### src/rtl/qpu_exu_wbck_arb_if.sv
`default_nettype none
// ============================================================================
//  Module      : qpu_exu_wbck_arb_if
//  Description : Bundle of the write-back arbiter's handshake and commit
//                buses.
//                  alu_wbck_i_*  : ALU result in (valid/ready, data, index,
//                                  rdwen, qwait)
//                  lng_wbck_i_*  : long-pipe write-back in (valid/ready,
//                                  data, index)
//                  rf_wbck_*     : classical register-file write port out
//                  time_wbck_*   : time-register write port out
//                  wbck_busy     : write-back activity flag out
//                The slave modport is the arbiter's view; the master modport
//                is the view of whatever drives the ALU/long-pipe inputs and
//                consumes the write ports.
//  Revision    : 1.0 - initial release
// ============================================================================
interface qpu_exu_wbck_arb_if #(
    parameter int XLEN    = 32,
    parameter int RFIDX_W = 5,
    parameter int TIME_W  = 20
);
    logic               alu_wbck_i_valid;
    logic               alu_wbck_i_ready;
    logic [XLEN-1:0]    alu_wbck_i_wdat;
    logic [RFIDX_W-1:0] alu_wbck_i_rdidx;
    logic               alu_wbck_i_rdwen;
    logic               alu_wbck_i_qwait;

    logic               lng_wbck_i_valid;
    logic               lng_wbck_i_ready;
    logic [XLEN-1:0]    lng_wbck_i_wdat;
    logic [RFIDX_W-1:0] lng_wbck_i_rdidx;

    logic               rf_wbck_ena;
    logic [RFIDX_W-1:0] rf_wbck_rdidx;
    logic [XLEN-1:0]    rf_wbck_wdat;

    logic               time_wbck_ena;
    logic [TIME_W-1:0]  time_wbck_wdat;

    logic               wbck_busy;

    modport slave (
        input  alu_wbck_i_valid, alu_wbck_i_wdat, alu_wbck_i_rdidx,
               alu_wbck_i_rdwen, alu_wbck_i_qwait,
        output alu_wbck_i_ready,
        input  lng_wbck_i_valid, lng_wbck_i_wdat, lng_wbck_i_rdidx,
        output lng_wbck_i_ready,
        output rf_wbck_ena, rf_wbck_rdidx, rf_wbck_wdat,
        output time_wbck_ena, time_wbck_wdat,
        output wbck_busy
    );

    modport master (
        output alu_wbck_i_valid, alu_wbck_i_wdat, alu_wbck_i_rdidx,
               alu_wbck_i_rdwen, alu_wbck_i_qwait,
        input  alu_wbck_i_ready,
        output lng_wbck_i_valid, lng_wbck_i_wdat, lng_wbck_i_rdidx,
        input  lng_wbck_i_ready,
        input  rf_wbck_ena, rf_wbck_rdidx, rf_wbck_wdat,
        input  time_wbck_ena, time_wbck_wdat,
        input  wbck_busy
    );
endinterface
`default_nettype wire

### src/rtl/qpu_exu_wbck_arb.sv
`default_nettype none
// ============================================================================
//  Module      : qpu_exu_wbck_arb
//  Description : QPU EXU write-back stage behind the regular ALU. ALU results
//                are buffered in a DEPTH-entry FIFO and each is committed
//                either to the classical register file or, for QWAIT results,
//                to the time register. The single RF write port is shared
//                between the FIFO head and the long-pipe write-back; the long
//                pipe normally wins, but after STARVE_MAX consecutive losses
//                the FIFO head is forced through.
//  Ports       : clk    - clock
//                rst_n  - asynchronous active-low reset
//                bus    - qpu_exu_wbck_arb_if.slave (ALU in, long-pipe in,
//                         RF write port, time write port, busy flag)
//  Revision    : 1.0 - initial release
// ============================================================================
module qpu_exu_wbck_arb #(
    parameter int XLEN       = 32,
    parameter int RFIDX_W    = 5,
    parameter int TIME_W     = 20,
    parameter int DEPTH      = 2,
    parameter int STARVE_MAX = 3
) (
    input  wire logic            clk,
    input  wire logic            rst_n,
    qpu_exu_wbck_arb_if.slave    bus
);

    localparam int c_PTR_W   = $clog2(DEPTH);
    localparam int c_CNT_W   = $clog2(DEPTH + 1);
    localparam int c_STALL_W = $clog2(STARVE_MAX + 1);

    // FIFO storage (payload only, no reset needed: validity lives in r_count)
    logic [XLEN-1:0]    r_wdat  [DEPTH];
    logic [RFIDX_W-1:0] r_rdidx [DEPTH];
    logic               r_rdwen [DEPTH];
    logic               r_qwait [DEPTH];

    logic [c_PTR_W-1:0]   r_wr_ptr;
    logic [c_PTR_W-1:0]   r_rd_ptr;
    logic [c_CNT_W-1:0]   r_count;
    logic [c_STALL_W-1:0] r_stall_cnt;

    logic w_head_valid;
    logic w_head_qwait;
    logic w_alu_ready;
    logic w_push;
    logic w_pop;
    logic w_fifo_win;
    logic w_stall_sat;
    logic w_head_lost;

    // ------------------------------------------------------------------
    // Push side: no pass-through, a full FIFO refuses even if it pops now
    // ------------------------------------------------------------------
    assign w_alu_ready  = (r_count != c_CNT_W'(DEPTH));
    assign w_push       = bus.alu_wbck_i_valid & w_alu_ready;

    // ------------------------------------------------------------------
    // Head routing and RF-port arbitration
    // ------------------------------------------------------------------
    assign w_head_valid = (r_count != '0);
    assign w_head_qwait = w_head_valid & r_qwait[r_rd_ptr];
    assign w_stall_sat  = (r_stall_cnt == c_STALL_W'(STARVE_MAX));

    // A QWAIT head never touches the RF port, so it neither wins nor blocks
    // the long pipe; it pops on its own below.
    assign w_fifo_win   = w_head_valid & ~w_head_qwait
                        & (~bus.lng_wbck_i_valid | w_stall_sat);
    assign w_pop        = w_head_qwait | w_fifo_win;
    assign w_head_lost  = w_head_valid & ~w_head_qwait & ~w_fifo_win;

    always_comb begin
        bus.rf_wbck_ena   = 1'b0;
        bus.rf_wbck_rdidx = bus.lng_wbck_i_rdidx;
        bus.rf_wbck_wdat  = bus.lng_wbck_i_wdat;
        if (w_fifo_win) begin
            // Writes to x0 still consume the entry but raise no strobe
            bus.rf_wbck_ena   = r_rdwen[r_rd_ptr] & (r_rdidx[r_rd_ptr] != '0);
            bus.rf_wbck_rdidx = r_rdidx[r_rd_ptr];
            bus.rf_wbck_wdat  = r_wdat[r_rd_ptr];
        end else if (bus.lng_wbck_i_valid) begin
            bus.rf_wbck_ena   = (bus.lng_wbck_i_rdidx != '0);
        end
    end

    assign bus.alu_wbck_i_ready = w_alu_ready;
    assign bus.lng_wbck_i_ready = ~w_fifo_win;
    assign bus.time_wbck_ena    = w_head_qwait;
    // Only the low TIME_W bits of a QWAIT result are meaningful
    assign bus.time_wbck_wdat   = r_wdat[r_rd_ptr][TIME_W-1:0];
    assign bus.wbck_busy        = w_head_valid | bus.lng_wbck_i_valid;

    // ------------------------------------------------------------------
    // FIFO payload write
    // ------------------------------------------------------------------
    always_ff @(posedge clk) begin
        if (w_push) begin
            r_wdat[r_wr_ptr]  <= bus.alu_wbck_i_wdat;
            r_rdidx[r_wr_ptr] <= bus.alu_wbck_i_rdidx;
            r_rdwen[r_wr_ptr] <= bus.alu_wbck_i_rdwen;
            r_qwait[r_wr_ptr] <= bus.alu_wbck_i_qwait;
        end
    end

    // ------------------------------------------------------------------
    // FIFO control and starvation counter
    // ------------------------------------------------------------------
    always_ff @(posedge clk or negedge rst_n) begin
        if (!rst_n) begin
            r_wr_ptr    <= '0;
            r_rd_ptr    <= '0;
            r_count     <= '0;
            r_stall_cnt <= '0;
        end else begin
            // DEPTH is a power of two, so pointers wrap by natural overflow
            if (w_push) begin
                r_wr_ptr <= r_wr_ptr + c_PTR_W'(1);
            end
            if (w_pop) begin
                r_rd_ptr <= r_rd_ptr + c_PTR_W'(1);
            end
            r_count <= r_count + c_CNT_W'(w_push) - c_CNT_W'(w_pop);

            if (w_pop || !w_head_valid) begin
                r_stall_cnt <= '0;
            end else if (w_head_lost && !w_stall_sat) begin
                r_stall_cnt <= r_stall_cnt + c_STALL_W'(1);
            end
        end
    end

endmodule
`default_nettype wire

### src/flat_wrapper.sv
// flat-port wrapper written by rule: the top's interface ports become plain ports
module qpu_exu_wbck_arb_flat 
#(
    parameter int XLEN       = 32,
    parameter int RFIDX_W    = 5,
    parameter int TIME_W     = 20,
    parameter int DEPTH      = 2,
    parameter int STARVE_MAX = 3
)
  (clk, rst_n, bus_alu_wbck_i_valid, bus_alu_wbck_i_wdat, bus_alu_wbck_i_rdidx, bus_alu_wbck_i_rdwen, bus_alu_wbck_i_qwait, bus_alu_wbck_i_ready, bus_lng_wbck_i_valid, bus_lng_wbck_i_wdat, bus_lng_wbck_i_rdidx, bus_lng_wbck_i_ready, bus_rf_wbck_ena, bus_rf_wbck_rdidx, bus_rf_wbck_wdat, bus_time_wbck_ena, bus_time_wbck_wdat, bus_wbck_busy);
  qpu_exu_wbck_arb_if #(.XLEN(XLEN), .RFIDX_W(RFIDX_W), .TIME_W(TIME_W)) bus_i ();
  input  wire logic clk;
  input  wire logic rst_n;
  input wire logic [$bits(bus_i.alu_wbck_i_valid)-1:0] bus_alu_wbck_i_valid;
  input wire logic [$bits(bus_i.alu_wbck_i_wdat)-1:0] bus_alu_wbck_i_wdat;
  input wire logic [$bits(bus_i.alu_wbck_i_rdidx)-1:0] bus_alu_wbck_i_rdidx;
  input wire logic [$bits(bus_i.alu_wbck_i_rdwen)-1:0] bus_alu_wbck_i_rdwen;
  input wire logic [$bits(bus_i.alu_wbck_i_qwait)-1:0] bus_alu_wbck_i_qwait;
  output wire logic [$bits(bus_i.alu_wbck_i_ready)-1:0] bus_alu_wbck_i_ready;
  input wire logic [$bits(bus_i.lng_wbck_i_valid)-1:0] bus_lng_wbck_i_valid;
  input wire logic [$bits(bus_i.lng_wbck_i_wdat)-1:0] bus_lng_wbck_i_wdat;
  input wire logic [$bits(bus_i.lng_wbck_i_rdidx)-1:0] bus_lng_wbck_i_rdidx;
  output wire logic [$bits(bus_i.lng_wbck_i_ready)-1:0] bus_lng_wbck_i_ready;
  output wire logic [$bits(bus_i.rf_wbck_ena)-1:0] bus_rf_wbck_ena;
  output wire logic [$bits(bus_i.rf_wbck_rdidx)-1:0] bus_rf_wbck_rdidx;
  output wire logic [$bits(bus_i.rf_wbck_wdat)-1:0] bus_rf_wbck_wdat;
  output wire logic [$bits(bus_i.time_wbck_ena)-1:0] bus_time_wbck_ena;
  output wire logic [$bits(bus_i.time_wbck_wdat)-1:0] bus_time_wbck_wdat;
  output wire logic [$bits(bus_i.wbck_busy)-1:0] bus_wbck_busy;
  assign bus_i.alu_wbck_i_valid = bus_alu_wbck_i_valid;
  assign bus_i.alu_wbck_i_wdat = bus_alu_wbck_i_wdat;
  assign bus_i.alu_wbck_i_rdidx = bus_alu_wbck_i_rdidx;
  assign bus_i.alu_wbck_i_rdwen = bus_alu_wbck_i_rdwen;
  assign bus_i.alu_wbck_i_qwait = bus_alu_wbck_i_qwait;
  assign bus_alu_wbck_i_ready = bus_i.alu_wbck_i_ready;
  assign bus_i.lng_wbck_i_valid = bus_lng_wbck_i_valid;
  assign bus_i.lng_wbck_i_wdat = bus_lng_wbck_i_wdat;
  assign bus_i.lng_wbck_i_rdidx = bus_lng_wbck_i_rdidx;
  assign bus_lng_wbck_i_ready = bus_i.lng_wbck_i_ready;
  assign bus_rf_wbck_ena = bus_i.rf_wbck_ena;
  assign bus_rf_wbck_rdidx = bus_i.rf_wbck_rdidx;
  assign bus_rf_wbck_wdat = bus_i.rf_wbck_wdat;
  assign bus_time_wbck_ena = bus_i.time_wbck_ena;
  assign bus_time_wbck_wdat = bus_i.time_wbck_wdat;
  assign bus_wbck_busy = bus_i.wbck_busy;
  qpu_exu_wbck_arb #(.XLEN(XLEN), .RFIDX_W(RFIDX_W), .TIME_W(TIME_W), .DEPTH(DEPTH), .STARVE_MAX(STARVE_MAX)) u_core (.clk(clk), .rst_n(rst_n), .bus(bus_i));
endmodule
### config.mk
export PLATFORM = asap7
export DESIGN_NAME = qpu_exu_wbck_arb_flat
export DESIGN_NICKNAME = d
export VERILOG_FILES = /design/src/rtl/qpu_exu_wbck_arb_if.sv /design/src/rtl/qpu_exu_wbck_arb.sv /design/src/flat_wrapper.sv
export SDC_FILE = /design/constraint.sdc
export NUM_CORES = 1
export LEC_CHECK = 0
export BUFFER_PORTS_ARGS = -buffer_cell BUFx2_ASAP7_75t_R
export CORE_ASPECT_RATIO = 1.2
export CORE_UTILIZATION = 30
export CORNER = BC
export CTS_CLUSTER_DIAMETER = 15
export DETAILED_ROUTE_END_ITERATION = 10
export PLACE_DENSITY = 0.6
export SETUP_SLACK_MARGIN = 2.0
export SYNTH_ARGS = -nofsm -noshare
export SYNTH_HDL_FRONTEND = slang
export SYNTH_SLANG_ARGS = --single-unit
### constraint.sdc
# times in ps, capacitances in fF
create_clock -name clk -period 320 [get_ports clk]
set_input_delay 16 -clock clk [delete_from_list [all_inputs] [get_ports clk]]
set_output_delay 16 -clock clk [all_outputs]
set_load 1 [all_outputs]
==> results of run 1 <==
cell families after synthesis:
family,count (synthesis)
other,1
AOI/OAI and AO/OA,165
xor gates and xnor gates,4
DFF,84
and+or+nand+nor,171
buffers and inverters,88
sequential cells by signal, summed over array words and instances, names as in the netlist:
| register | cells |
|---|---|
| u_core.r_count | 2 |
| u_core.r_rdwen | 2 |
| u_core.r_stall_cnt | 2 |
| u_core.r_wr_ptr | 1 |
| u_core.r_wdat | 64 |
| u_core.r_rd_ptr | 1 |
| u_core.r_qwait | 2 |
| u_core.r_rdidx | 10 |
stage by stage:
stage	utilization [%]	total power, mW	hold slack (ps)
floorplan	-	2.06	-0.903
global placement	35.8	2.28	20.7
detailed placement	35.8	2.30	21.1
CTS	39.7	2.59	2.53
global route	39.7	2.68	1.33
finish	39.7	2.58	4.37
synthesized netlist by cell type:
cell,count,area [sq um]
AND2x2,38,3.32
AND3x1,2,0.175
AND4x1,40,4.08
AO21x1,120,10.5
AO21x2,9,0.919
AO22x1,1,0.131
AO32x1,2,0.233
AOI21x1,2,0.233
BUFx12f,1,0.262
BUFx2,29,2.11
BUFx3,10,0.875
BUFx4f,1,0.117
BUFx6f,3,0.437
DFFASRHQNx1,6,2.27
DFFHQNx1,78,22.7
INVx1,43,1.88
INVx2,1,0.0583
NAND2x1,26,2.27
NAND3x1,1,0.160
NAND3x2,1,0.292
NOR2x1,55,4.81
OA211x2,2,0.233
OA21x2,28,2.86
OAI21x1,1,0.117
OR2x2,6,0.525
OR4x1,1,0.102
OR5x1,1,0.117
TIEHIx1,1,0.0437
XNOR2x2,4,0.642
area by class of cell:
class	instances	area, sq um	share of cell area, %
flip-flops and latches	84	25.0	30.6
inverters	44	1.94	2.37
clock buffers	15	1.92	2.36
repair buffers	236	17.4	21.3
multi-input cells	340	31.7	38.9
well taps	116	3.38	4.14
tie cells	6	0.262	0.321
layer usage:
layer	up-vias	wire [um]	track usage, %
M7	-	0	0
M1	2122	-	-
M4	86	163	2.59
M3	330	681	13.0
M2	2644	609	15.2
M5	0	78	2.81
M6	0	0	0
final timing paths:
| path | from | end | slack (ps) | cells past startpoint |
|---|---|---|---|---|
| min in group asynchronous | rst_n | u_core.r_stall_cnt[1]$_DFF_PN0_ | 8 | 5 |
| worst min register to register | u_core.r_wdat[0][30]$_DFFE_PP_ | u_core.r_wdat[0][30]$_DFFE_PP_ | 45 | 2 |
| worst max register to register | u_core.r_count[0]$_DFF_PN0_ | u_core.r_wdat[1][24]$_DFFE_PP_ | 104 | 5 |
| max in group asynchronous | rst_n | u_core.r_count[0]$_DFF_PN0_ | 298 | 5 |
| worst max-delay path | u_core.r_count[0]$_DFF_PN0_ | bus_rf_wbck_ena | 51 | 5 |
| worst min-delay path | bus_alu_wbck_i_wdat[30] | u_core.r_wdat[0][30]$_DFFE_PP_ | 4 | 4 |
cell usage in the layout, fill, tap and decap left out, types with 26 or more instances in the layout:
cell      instances
NAND2x1          26
INVx1            43
BUFx2           229
AND4x1           40
AO21x1          120
DFFHQNx1         78
OA21x2           28
NOR2x1           55
AND2x2           38
worst reg2reg max path: stages, from the launching register on:
cell and delay (ps):
DFFASRHQNx1 64, INVx2 15, OA211x2 63, BUFx3 44, NOR2x1 11, AO21x1 12
power by group through the flow:
stage / Sequential (mW) / Combinational [mW] / Clock [mW]
6_report: 0.889 / 1.41 / 0.281
5_1_grt: 0.899 / 1.48 / 0.297
4_1_cts: 0.890 / 1.42 / 0.285
3_5_place_dp: 0.906 / 1.39 / 0
3_3_place_gp: 0.902 / 1.38 / 0
2_1_floorplan: 0.882 / 1.17 / 0
==> impl_results.md, run 1 <==
- Status: complete, no violations
- Final ANT Viol Nets: 0
- Placed cell area: between 70 and 80 sq um
- Crit path required time: between 300 and 400 ps
- Period utilization: about 84%
- DRC Markers: 0
- Via count: between 5000 and 6000
- Root buf cell: BUFx4
- Inserted Clock Buffers: 9
- Core area: about 210 sq um
- Reg power frac: between 30% and 40%
- Vias in the first global route: just over 5000
- Dpl hpwl: 1090 um
- Max Fclk: roughly 3.7 GHz
- Starting Density: a little under a third
- Row count: a little under 60
- Grt ovf: 0
- Share of the yosys chip area belonging to registers: approximately two fifths
- Placed Cells: roughly 740
- I/O Buffers: between 100 and 150
- Pint: 1.63 mW
- CP Capture Type: output pin
- Yosys reg bits: 84
- Clock latency on the worst-skew pair: about 47 ps
- Hold Crit Class: in -> reg
- Rel. slew slack: 60.4%
- Clock Skews: about 2.4 ps
- Post-CTS setup buffer count: 0
- Final count of hold timing violations: 0
- Finished Cell Area: 81.7 sq um
- CP Max Fanout: slightly above 40
- Startpoint types: flop
- P_leak: ~47 nW
- Via density: between 6 and 7
- Final setup viols: 0
- Total number of yosys warnings: 1
- Unrepaired setup endpoints after global routing: no
- CP Cell Sequence: NAND2x1, BUFx3, AND4x1, AO32x1, BUFx2
- Switching Power: 0.952 mW
- Max-cap violations: 0
- CP arrival: 253 ps
- Post-synthesis compound-gate area fraction: 24.3%
- XOR/XNOR Fraction of Synth Area: 1.03%
- Final wirelength: 1530 um
- Family with the most delay on the worst path: flip-flops
- Non-Filler Instances: between 800 and 900
- Mapped Area: 62.5 sq um
- Fin nets: 801
- Die Footprint: ~270 sq um
- Slew Viols, Final: 0
- Sink Count: 84
- Area delta synth->final: 30.6%
- Pwr dens: 31600 mW/mm^2
- Simple logic cell fraction of the synthesized area: between 20% and 30%
- Die height: ~18 um
- # diodes: 0
- Clk slew on worst S/H paths: between 15 and 20 ps
- Synthesized-area fraction occupied by adder cells: 0%
- # hold bufs at CTS: 85
- Layout cell share with drive strength beyond 1: between 40% and 50%
- Critical-path top delay cell: DFFASRHQNx1
- Largest family of logic cells by synthesized area: simple AND/OR/NAND/NOR gates
- GR Util All Layers: between 6 and 7%
- Sw Ratio: about 37%
- DIE WIDTH: between 15 and 20 um
- Wirelength per Cell: 1.82 um
- Syn Inst Count: 513
- Final setup TNS: 0 ps
- Global-route wire length before repair: between 2000 and 2500 um
- Worst-Margin Slew: ~130 ps
- DR iter-0 viols: 108
- Clock period minus worst slack: 269 ps
- CP Class: reg -> out
- Comb pwr share: between 50% and 60%
- Number of buffers and inverters on the critical path: 2
- Max VDD drop: about 7.6 mV
- Placer Congestion: 0.529
- H-tree depth: 3
- Pin count of the biggest net entering global routing: 54
- CTS tree: built
- Setup ws final: around 51 ps
- Place WS: just over 100 ps
- Slowest stage delay, CP: 65 ps
- Synth cell types: 29
- IO Count: 142
- Clock Tree Buf Depth: 2
- Post-CTS sizing: 0
- Syn avg cell area: 0.122 sq um
- Router iterations before antenna repair: 4
- Filler cell count: roughly 1100
- Clock share of power: 10.9%
Note: power is estimated with default switching activity, not from simulation.
==> inputs of run 2 (changes only) <==
==> constraint.sdc (replaced) <==
# times in ps, capacitances in fF
create_clock -name clk -period 255 [get_ports clk]
set_input_delay 12.75 -clock clk [delete_from_list [all_inputs] [get_ports clk]]
set_output_delay 12.75 -clock clk [all_outputs]
set_load 1 [all_outputs]
==> run 2 against run 1 <==
Effect of this change:
- count of clock-buffer cells in the layout shrank 4
- global-route usage up 0.69 points
- design area is 5.9% higher
- sequential share of layout area fell by 1.7 points
- clock skew up 1.1 ps
- critical endpoint unchanged
- largest cell class unchanged
- largest power group unchanged
==> impl_results.md, run 2 (synthesized netlist as in run 1, its figures left out) <==
- Status: complete, no violations
- Max reg flops: 64
- I/O Buffers: between 100 and 150
- IO Count: between 100 and 150
- Sw Ratio: between 30% and 40%
- Core area: about 200 sq um
- Crit path required time: about 240 ps
- Pin count of the biggest net entering global routing: 42
- Filler cell count: 1101
- DRT M2 WL: between 600 and 700 um
- Final setup TNS: 0 ps
- Final ANT Viol Nets: 0
- # diodes: 0
- M4 WL: 161 um
- Wirelength per Cell: 1.84 um
- Row count: 58
- Most frequent cells in the layout: 268 x BUFx2, 119 x AO21x1, 78 x DFFHQNx1
- Clock Skews: 3.51 ps
- Hold Path Sink: u_core.r_rdidx[0][0]$_DFFE_PP_
- Comb pwr share: between 50% and 60%
- Startpoint types: flop
- Global-route wire length before repair: 2620 um
- Pwr dens: approximately 40000 mW/mm^2
- Router iterations before antenna repair: 4
- DIE WIDTH: 15.2 um
- Fin nets: approximately 850
- Pint: about 2.2 mW
- H-tree depth: 3
- Grt ovf: 0
- Vias in the first global route: roughly 5500
- Clock latency on the worst-skew pair: between 40 and 50 ps
- Non-Filler Instances: 895
- Inserted Clock Buffers: 9
- Clock Tree Buf Depth: 2
- R2r setup slk: between 40 and 50 ps
- Largest registers: u_core.r_wdat (64), u_core.r_rdidx (10)
- Final wirelength: ~1700 um
- Hold Path Depth: 4
- Slew Viols, Final: 0
- CP Class: reg -> out
- Placed Cells: ~740
- Final count of hold timing violations: 0
- Max Fclk: ~4.1 GHz
- Dpl hpwl: 1110 um
- Die height: around 18 um
- Starting Density: between 30% and 40%
- Area delta synth->final: 38.3%
- Clock period minus worst slack: about 250 ps
- Hold_sp: bus_alu_wbck_i_rdidx[0]
- P_leak: roughly 50 nW
- CP arrival: about 230 ps
- Max-cap violations: 0
- Max VDD drop: between 7 and 8 mV
- GR Util All Layers: 7.52%
- Root buf cell: BUFx4
- Clock share of power: roughly a tenth
- Final setup viols: 0
- CTS tree: built
- Die Footprint: roughly 270 sq um
- DRC Markers: 0
- DR iter-0 viols: 107
- Via count: around 5400
- CP Capture Type: output pin
- M3 WL: 789 um
- Worst R2R End: u_core.r_rdwen[1]$_DFFE_PP_
- Switching Power: between 1 and 1.5 mW
- Reg power frac: 31.8%
- FF-to-FF Start: u_core.r_count[0]$_DFF_PN0_
- Hold Crit Class: in -> reg
- Layout cell share with drive strength beyond 1: 50.7%
- Placer Congestion: ~0.55
- CP Max Fanout: 22
- Worst-Margin Slew: between 100 and 150 ps
- Sink Count: 84
- Most common cell after layout, fill and taps aside: BUFx2
- Unrepaired setup endpoints after global routing: yes
- Worst r2r path cells: 7
- Rel. slew slack: 63.6%
- Top reg by flops: u_core.r_wdat
- Via density: a little over 6
- Period utilization: between 90% and 100%
- Clk slew on worst S/H paths: 21 ps
[run 2: cell count changes in the layout (fill, tap and decap cells not counted), moves of 2 or more]
cell	before	now
BUFx12	1	3
INVx4	0	2
INVx6	0	2
BUFx2	229	268
BUFx3	9	7
BUFx6f	1	8
[run 2: worst max path at each step]
stage / slack (ps) / from / cells past startpoint / to
after floorplan: 81 / u_core.r_rd_ptr$_DFFE_PN0P_ / 8 / bus_rf_wbck_wdat[18]
after global placement: 36 / u_core.r_rd_ptr$_DFFE_PN0P_ / 6 / bus_rf_wbck_ena
after detailed placement: 34 / u_core.r_rd_ptr$_DFFE_PN0P_ / 6 / bus_rf_wbck_ena
after CTS: 4 / u_core.r_stall_cnt[0]$_DFF_PN0_ / 5 / bus_rf_wbck_ena
after global routing: -0.9 / u_core.r_rd_ptr$_DFFE_PN0P_ / 7 / bus_rf_wbck_ena
final: 9 / u_core.r_rd_ptr$_DFFE_PN0P_ / 7 / bus_rf_wbck_ena
[run 2: final cells by class]
cell class | count | area [sq um] | share of cell area [%]
multi-input combinational | 341 | 31.9 | 36.9
sequential | 84 | 25.0 | 28.9
timing repair buffer | 288 | 22.1 | 25.5
tap | 116 | 3.38 | 3.91
inverter | 44 | 1.95 | 2.26
clock buffer | 11 | 1.39 | 1.60
clock inverter | 5 | 0.510 | 0.590
tie | 6 | 0.262 | 0.303
[run 2: power by group through the flow]
| stage | clock [mW] | sequential [mW] | combinational [mW] |
|---|---|---|---|
| global placement | 0 | 1.13 | 1.75 |
| global route | 0.365 | 1.11 | 2.12 |
| floorplan | 0 | 1.11 | 1.47 |
| CTS | 0.351 | 1.10 | 2.02 |
| detailed placement | 0 | 1.14 | 1.76 |
| finish | 0.346 | 1.10 | 2.02 |
[run 2: critical path, stage by stage (launching register included)]
cell and delay [ps]:
DFFASRHQNx1 45, BUFx6f 18, AND2x2 15, AO21x2 27
BUFx10 25, AND4x1 14, AO32x1 21, BUFx2 14
[run 2: per-layer routing]
metal / GRT usage, % / share of wire, % / vias up
M6: 0 / 0 / 0
M7: 0 / 0 / -
M4: 2.99 / 9.8 / 78
M2: 16.0 / 39 / 2815
M3: 15.3 / 48 / 323
M5: 2.45 / 3.8 / 0
M1: - / - / 2231
[run 2: what timing repair did]
item | CTS | global route
pin swaps | 1 | 0
resized for setup | 19 | 2
cloned | 4 | 0
setup endpoints to repair | 38 | 25
setup buffers | 4 | 0
hold buffers | 126 | 1
hold endpoints to repair | 88 | 1
[run 2: through the flow]
step	util [%]	power [mW]	worst slack (ps)	hold WS, ps	area (sq um)
2_1_floorplan	-	2.58	81.2	-4.15	62.8
3_3_place_gp	36.0	2.88	36.4	17.6	74.0
3_5_place_dp	36.0	2.90	34.4	17.8	74.0
4_1_cts	42.0	3.48	3.51	0.105	86.4
5_1_grt	42.1	3.59	-0.944	0.00683	86.5
6_report	42.1	3.46	8.70	2.21	86.5
==> inputs of run 3 (changes only) <==
--- a/config.mk
+++ b/config.mk
@@ -5,6 +5,7 @@
 export SDC_FILE = /design/constraint.sdc
 export NUM_CORES = 1
 export LEC_CHECK = 0
+export ABC_AREA = 1
 export BUFFER_PORTS_ARGS = -buffer_cell BUFx2_ASAP7_75t_R
 export CORE_ASPECT_RATIO = 1.2
 export CORE_UTILIZATION = 30
==> constraint.sdc (replaced) <==
# times in ps, capacitances in fF
create_clock -name clk -period 260 [get_ports clk]
set_input_delay 13 -clock clk [delete_from_list [all_inputs] [get_ports clk]]
set_output_delay 13 -clock clk [all_outputs]
set_load 1 [all_outputs]
==> run 3 against run 2 <==
Effect of this change:
- routed wire length decreased by 16%
- largest power group unchanged
- register-to-register slack about the same
- largest cell class unchanged
- synthesized cell count is 8.8% lower
- count of clock-buffer cells in the layout grew 2
- highest routed layer unchanged
==> impl_results.md, run 3 <==
- # diodes: 0
- Startpoint types: flop
- Fin nets: just over 800
- Final count of hold timing violations: 0
- Clock Tree Buf Depth: 2
- I/O Buffers: approximately 140
- Starting Density: about 30%
- R2r setup slk: 48 ps
- M3 WL: 690 um
- Sink Count: 84
- Final wirelength: about 1400 um
- Placer Congestion: roughly 0.53
- Max-cap violations: 0
- Most common cell after layout, fill and taps aside: BUFx2
- Clk slew on worst S/H paths: about 19 ps
- Worst-Margin Slew: 79.7 ps
- Async S/R FF share, synth: under 10%
- Via count: 4930
- Clock period minus worst slack: about 250 ps
- Top reg by flops: u_core.r_wdat
- Status: complete, no violations
- Layout cell share with drive strength beyond 1: 51.8%
- Synth cell types: 24
- Non-Filler Instances: about 850
- Row count: 57
- Slew Viols, Final: 0
- Placed Cells: roughly 710
- Final setup viols: 0
- Die Footprint: 264 sq um
- Die height: 17.6 um
- Inserted Clock Buffers: 9
- H-tree depth: 3
- Most frequent cells in the layout: 268 x BUFx2, 92 x AO21x1, 82 x NOR2x1
- Largest registers: u_core.r_wdat (64), u_core.r_rdidx (10)
- Share of the yosys chip area belonging to registers: ~41%
- Total power: 3.34 mW
- DIE WIDTH: ~15 um
- Cell taking the most area after synthesis: DFFHQNx1
- Vias in the first global route: between 5000 and 6000
- P_leak: between 40 and 50 nW
- CP Max Fanout: 17
- Pin count of the biggest net entering global routing: 27
- Dpl hpwl: approximately 1000 um
- Worst R2R End: u_core.r_rdidx[1][1]$_DFFE_PP_
- M4 WL: ~100 um
- Root buf cell: BUFx4
- CP Capture Type: output pin
- DRT M2 WL: 521 um
- DR iter-0 viols: 96
- Grt ovf: 0
- Router iterations before antenna repair: 4
- Period utilization: between 90 and 100%
- CP arrival: 236 ps
- Area contributors post-synth: DFFHQNx1 37%, AO21x1 13%, NOR2x1 12%, AND2x2 5.6%, AOI21x1 5.0%
- Crit path required time: 247 ps
- Syn avg cell area: 0.130 sq um
- Clock Skews: 3.06 ps
- Synth Flop Type: DFFHQNx1
- DRC Markers: 0
- Max VDD drop: approximately 6.5 mV
- Most frequent cell after synthesis: AO21x1
- Area delta synth->final: 39.3%
- Hold Crit Class: in -> reg
- Max Fclk: between 4 and 5 GHz
- Critical Path End: bus_rf_wbck_ena
- Yosys reg bits: between 80 and 90
- CTS tree: built
- Clock latency on the worst-skew pair: ~48 ps
- Total number of yosys warnings: 1
- Core area: ~200 sq um
- Synth top area share: a little under two fifths
- Unrepaired setup endpoints after global routing: yes
- Worst r2r path cells: 8
- Final ANT Viol Nets: 0
- FF-to-FF Start: u_core.r_count[1]$_DFF_PN0_
- Rel. slew slack: 75.1%
- Pwr dens: 39500 mW/mm^2
- Top cells by count, synth: 92 x AO21x1, 82 x NOR2x1, 78 x DFFHQNx1
- Global-route wire length before repair: approximately 2200 um
- Max reg flops: 64
- Syn Inst Count: between 400 and 500
- GR Util All Layers: under 10%
- CP Class: reg -> out
- Critical Path Source: u_core.r_rd_ptr$_DFFE_PN0P_
- Filler cell count: 1026
- IO Count: 142
- Via density: 5.77
- Mapped Area: approximately 60 sq um
- Wirelength per Cell: approximately 1.6 um
-- run 3: cell type report --
class / count / area (sq um) / share of cell area, %
clock buffer: 13 / 1.57 / 1.86
clock inverter: 3 / 0.219 / 0.259
inverter: 6 / 0.292 / 0.345
multi-input combinational: 342 / 32.3 / 38.1
sequential: 84 / 25.0 / 29.6
tap: 114 / 3.32 / 3.93
tie: 6 / 0.262 / 0.310
timing repair buffer: 286 / 21.7 / 25.6
-- run 3: worst max-delay path, stage by stage (launching register included) --
cell,delay [ps]
DFFASRHQNx1,52
BUFx4f,26
INVx2,14
BUFx4f,23
AOI21x1,14
NOR2x1,10
AND3x1,19
OAI21x1,7
BUFx2,15
-- run 3: worst min-delay path by stage --
stage	startpoint	end	slack [ps]	depth (start not counted)
floorplan	rst_n	u_core.r_count[0]$_DFF_PN0_	-4	0
global placement	rst_n	u_core.r_wr_ptr$_DFFE_PN0P_	18	1
detailed placement	rst_n	u_core.r_wr_ptr$_DFFE_PN0P_	18	1
CTS	bus_alu_wbck_i_wdat[21]	u_core.r_wdat[1][21]$_DFFE_PP_	0.05	4
global route	bus_alu_wbck_i_wdat[13]	u_core.r_wdat[1][13]$_DFFE_PP_	-0.2	4
finish	bus_alu_wbck_i_rdidx[3]	u_core.r_rdidx[0][3]$_DFFE_PP_	2	4
-- run 3: kinds of logic (layout without fill, tap and decap cells) --
family,Yosys count,count (layout),synth area share (%)
compound gates,159,159,25.5
xor+xnor,4,4,1.06
buf+inv,41,308,5.74
flops,84,84,41.2
other cells,1,6,0.0720
simple gates,179,179,26.4
-- run 3: where the power goes --
group	switching [mW]	internal [mW]	leakage (nW)
Sequential	0.190	0.939	12.8
Combinational	0.884	1.01	34.7
Clock	0.169	0.154	1.42
-- run 3: timing repair --
| item | CTS | global route |
|---|---|---|
| endpoints found under the setup margin | 36 | 35 |
| hold endpoints to repair | 87 | 19 |
| resized for setup | 3 | 4 |
| hold buffers | 113 | 13 |
| cloned | 0 | 0 |
| setup buffers | 2 | 2 |
| pin swaps | 0 | 1 |
-- run 3: metrics by stage --
step	hold WS (ps)	setup TNS (ps)	utilization [%]	cell area [sq um]	worst slack [ps]
after floorplan	-3.90	0	-	60.9	81.9
after global placement	18.1	0	36.6	73.0	48.4
final	1.69	0	42.4	84.6	11.2
after global routing	-0.216	-1.03	42.4	84.6	-0.996
after detailed placement	18.3	0	36.6	73.0	45.2
after CTS	0.0517	0	41.8	83.3	3.19
-- run 3: metal layers --
layer | vias up | part of all wire [%] | global-route usage, %
M5 | 0 | 5.6 | 3.05
M1 | 2085 | - | -
M6 | 0 | 0 | 0
M7 | - | 0 | 0
M4 | 92 | 7.2 | 2.10
M2 | 2527 | 38 | 13.0
M3 | 226 | 50 | 13.9
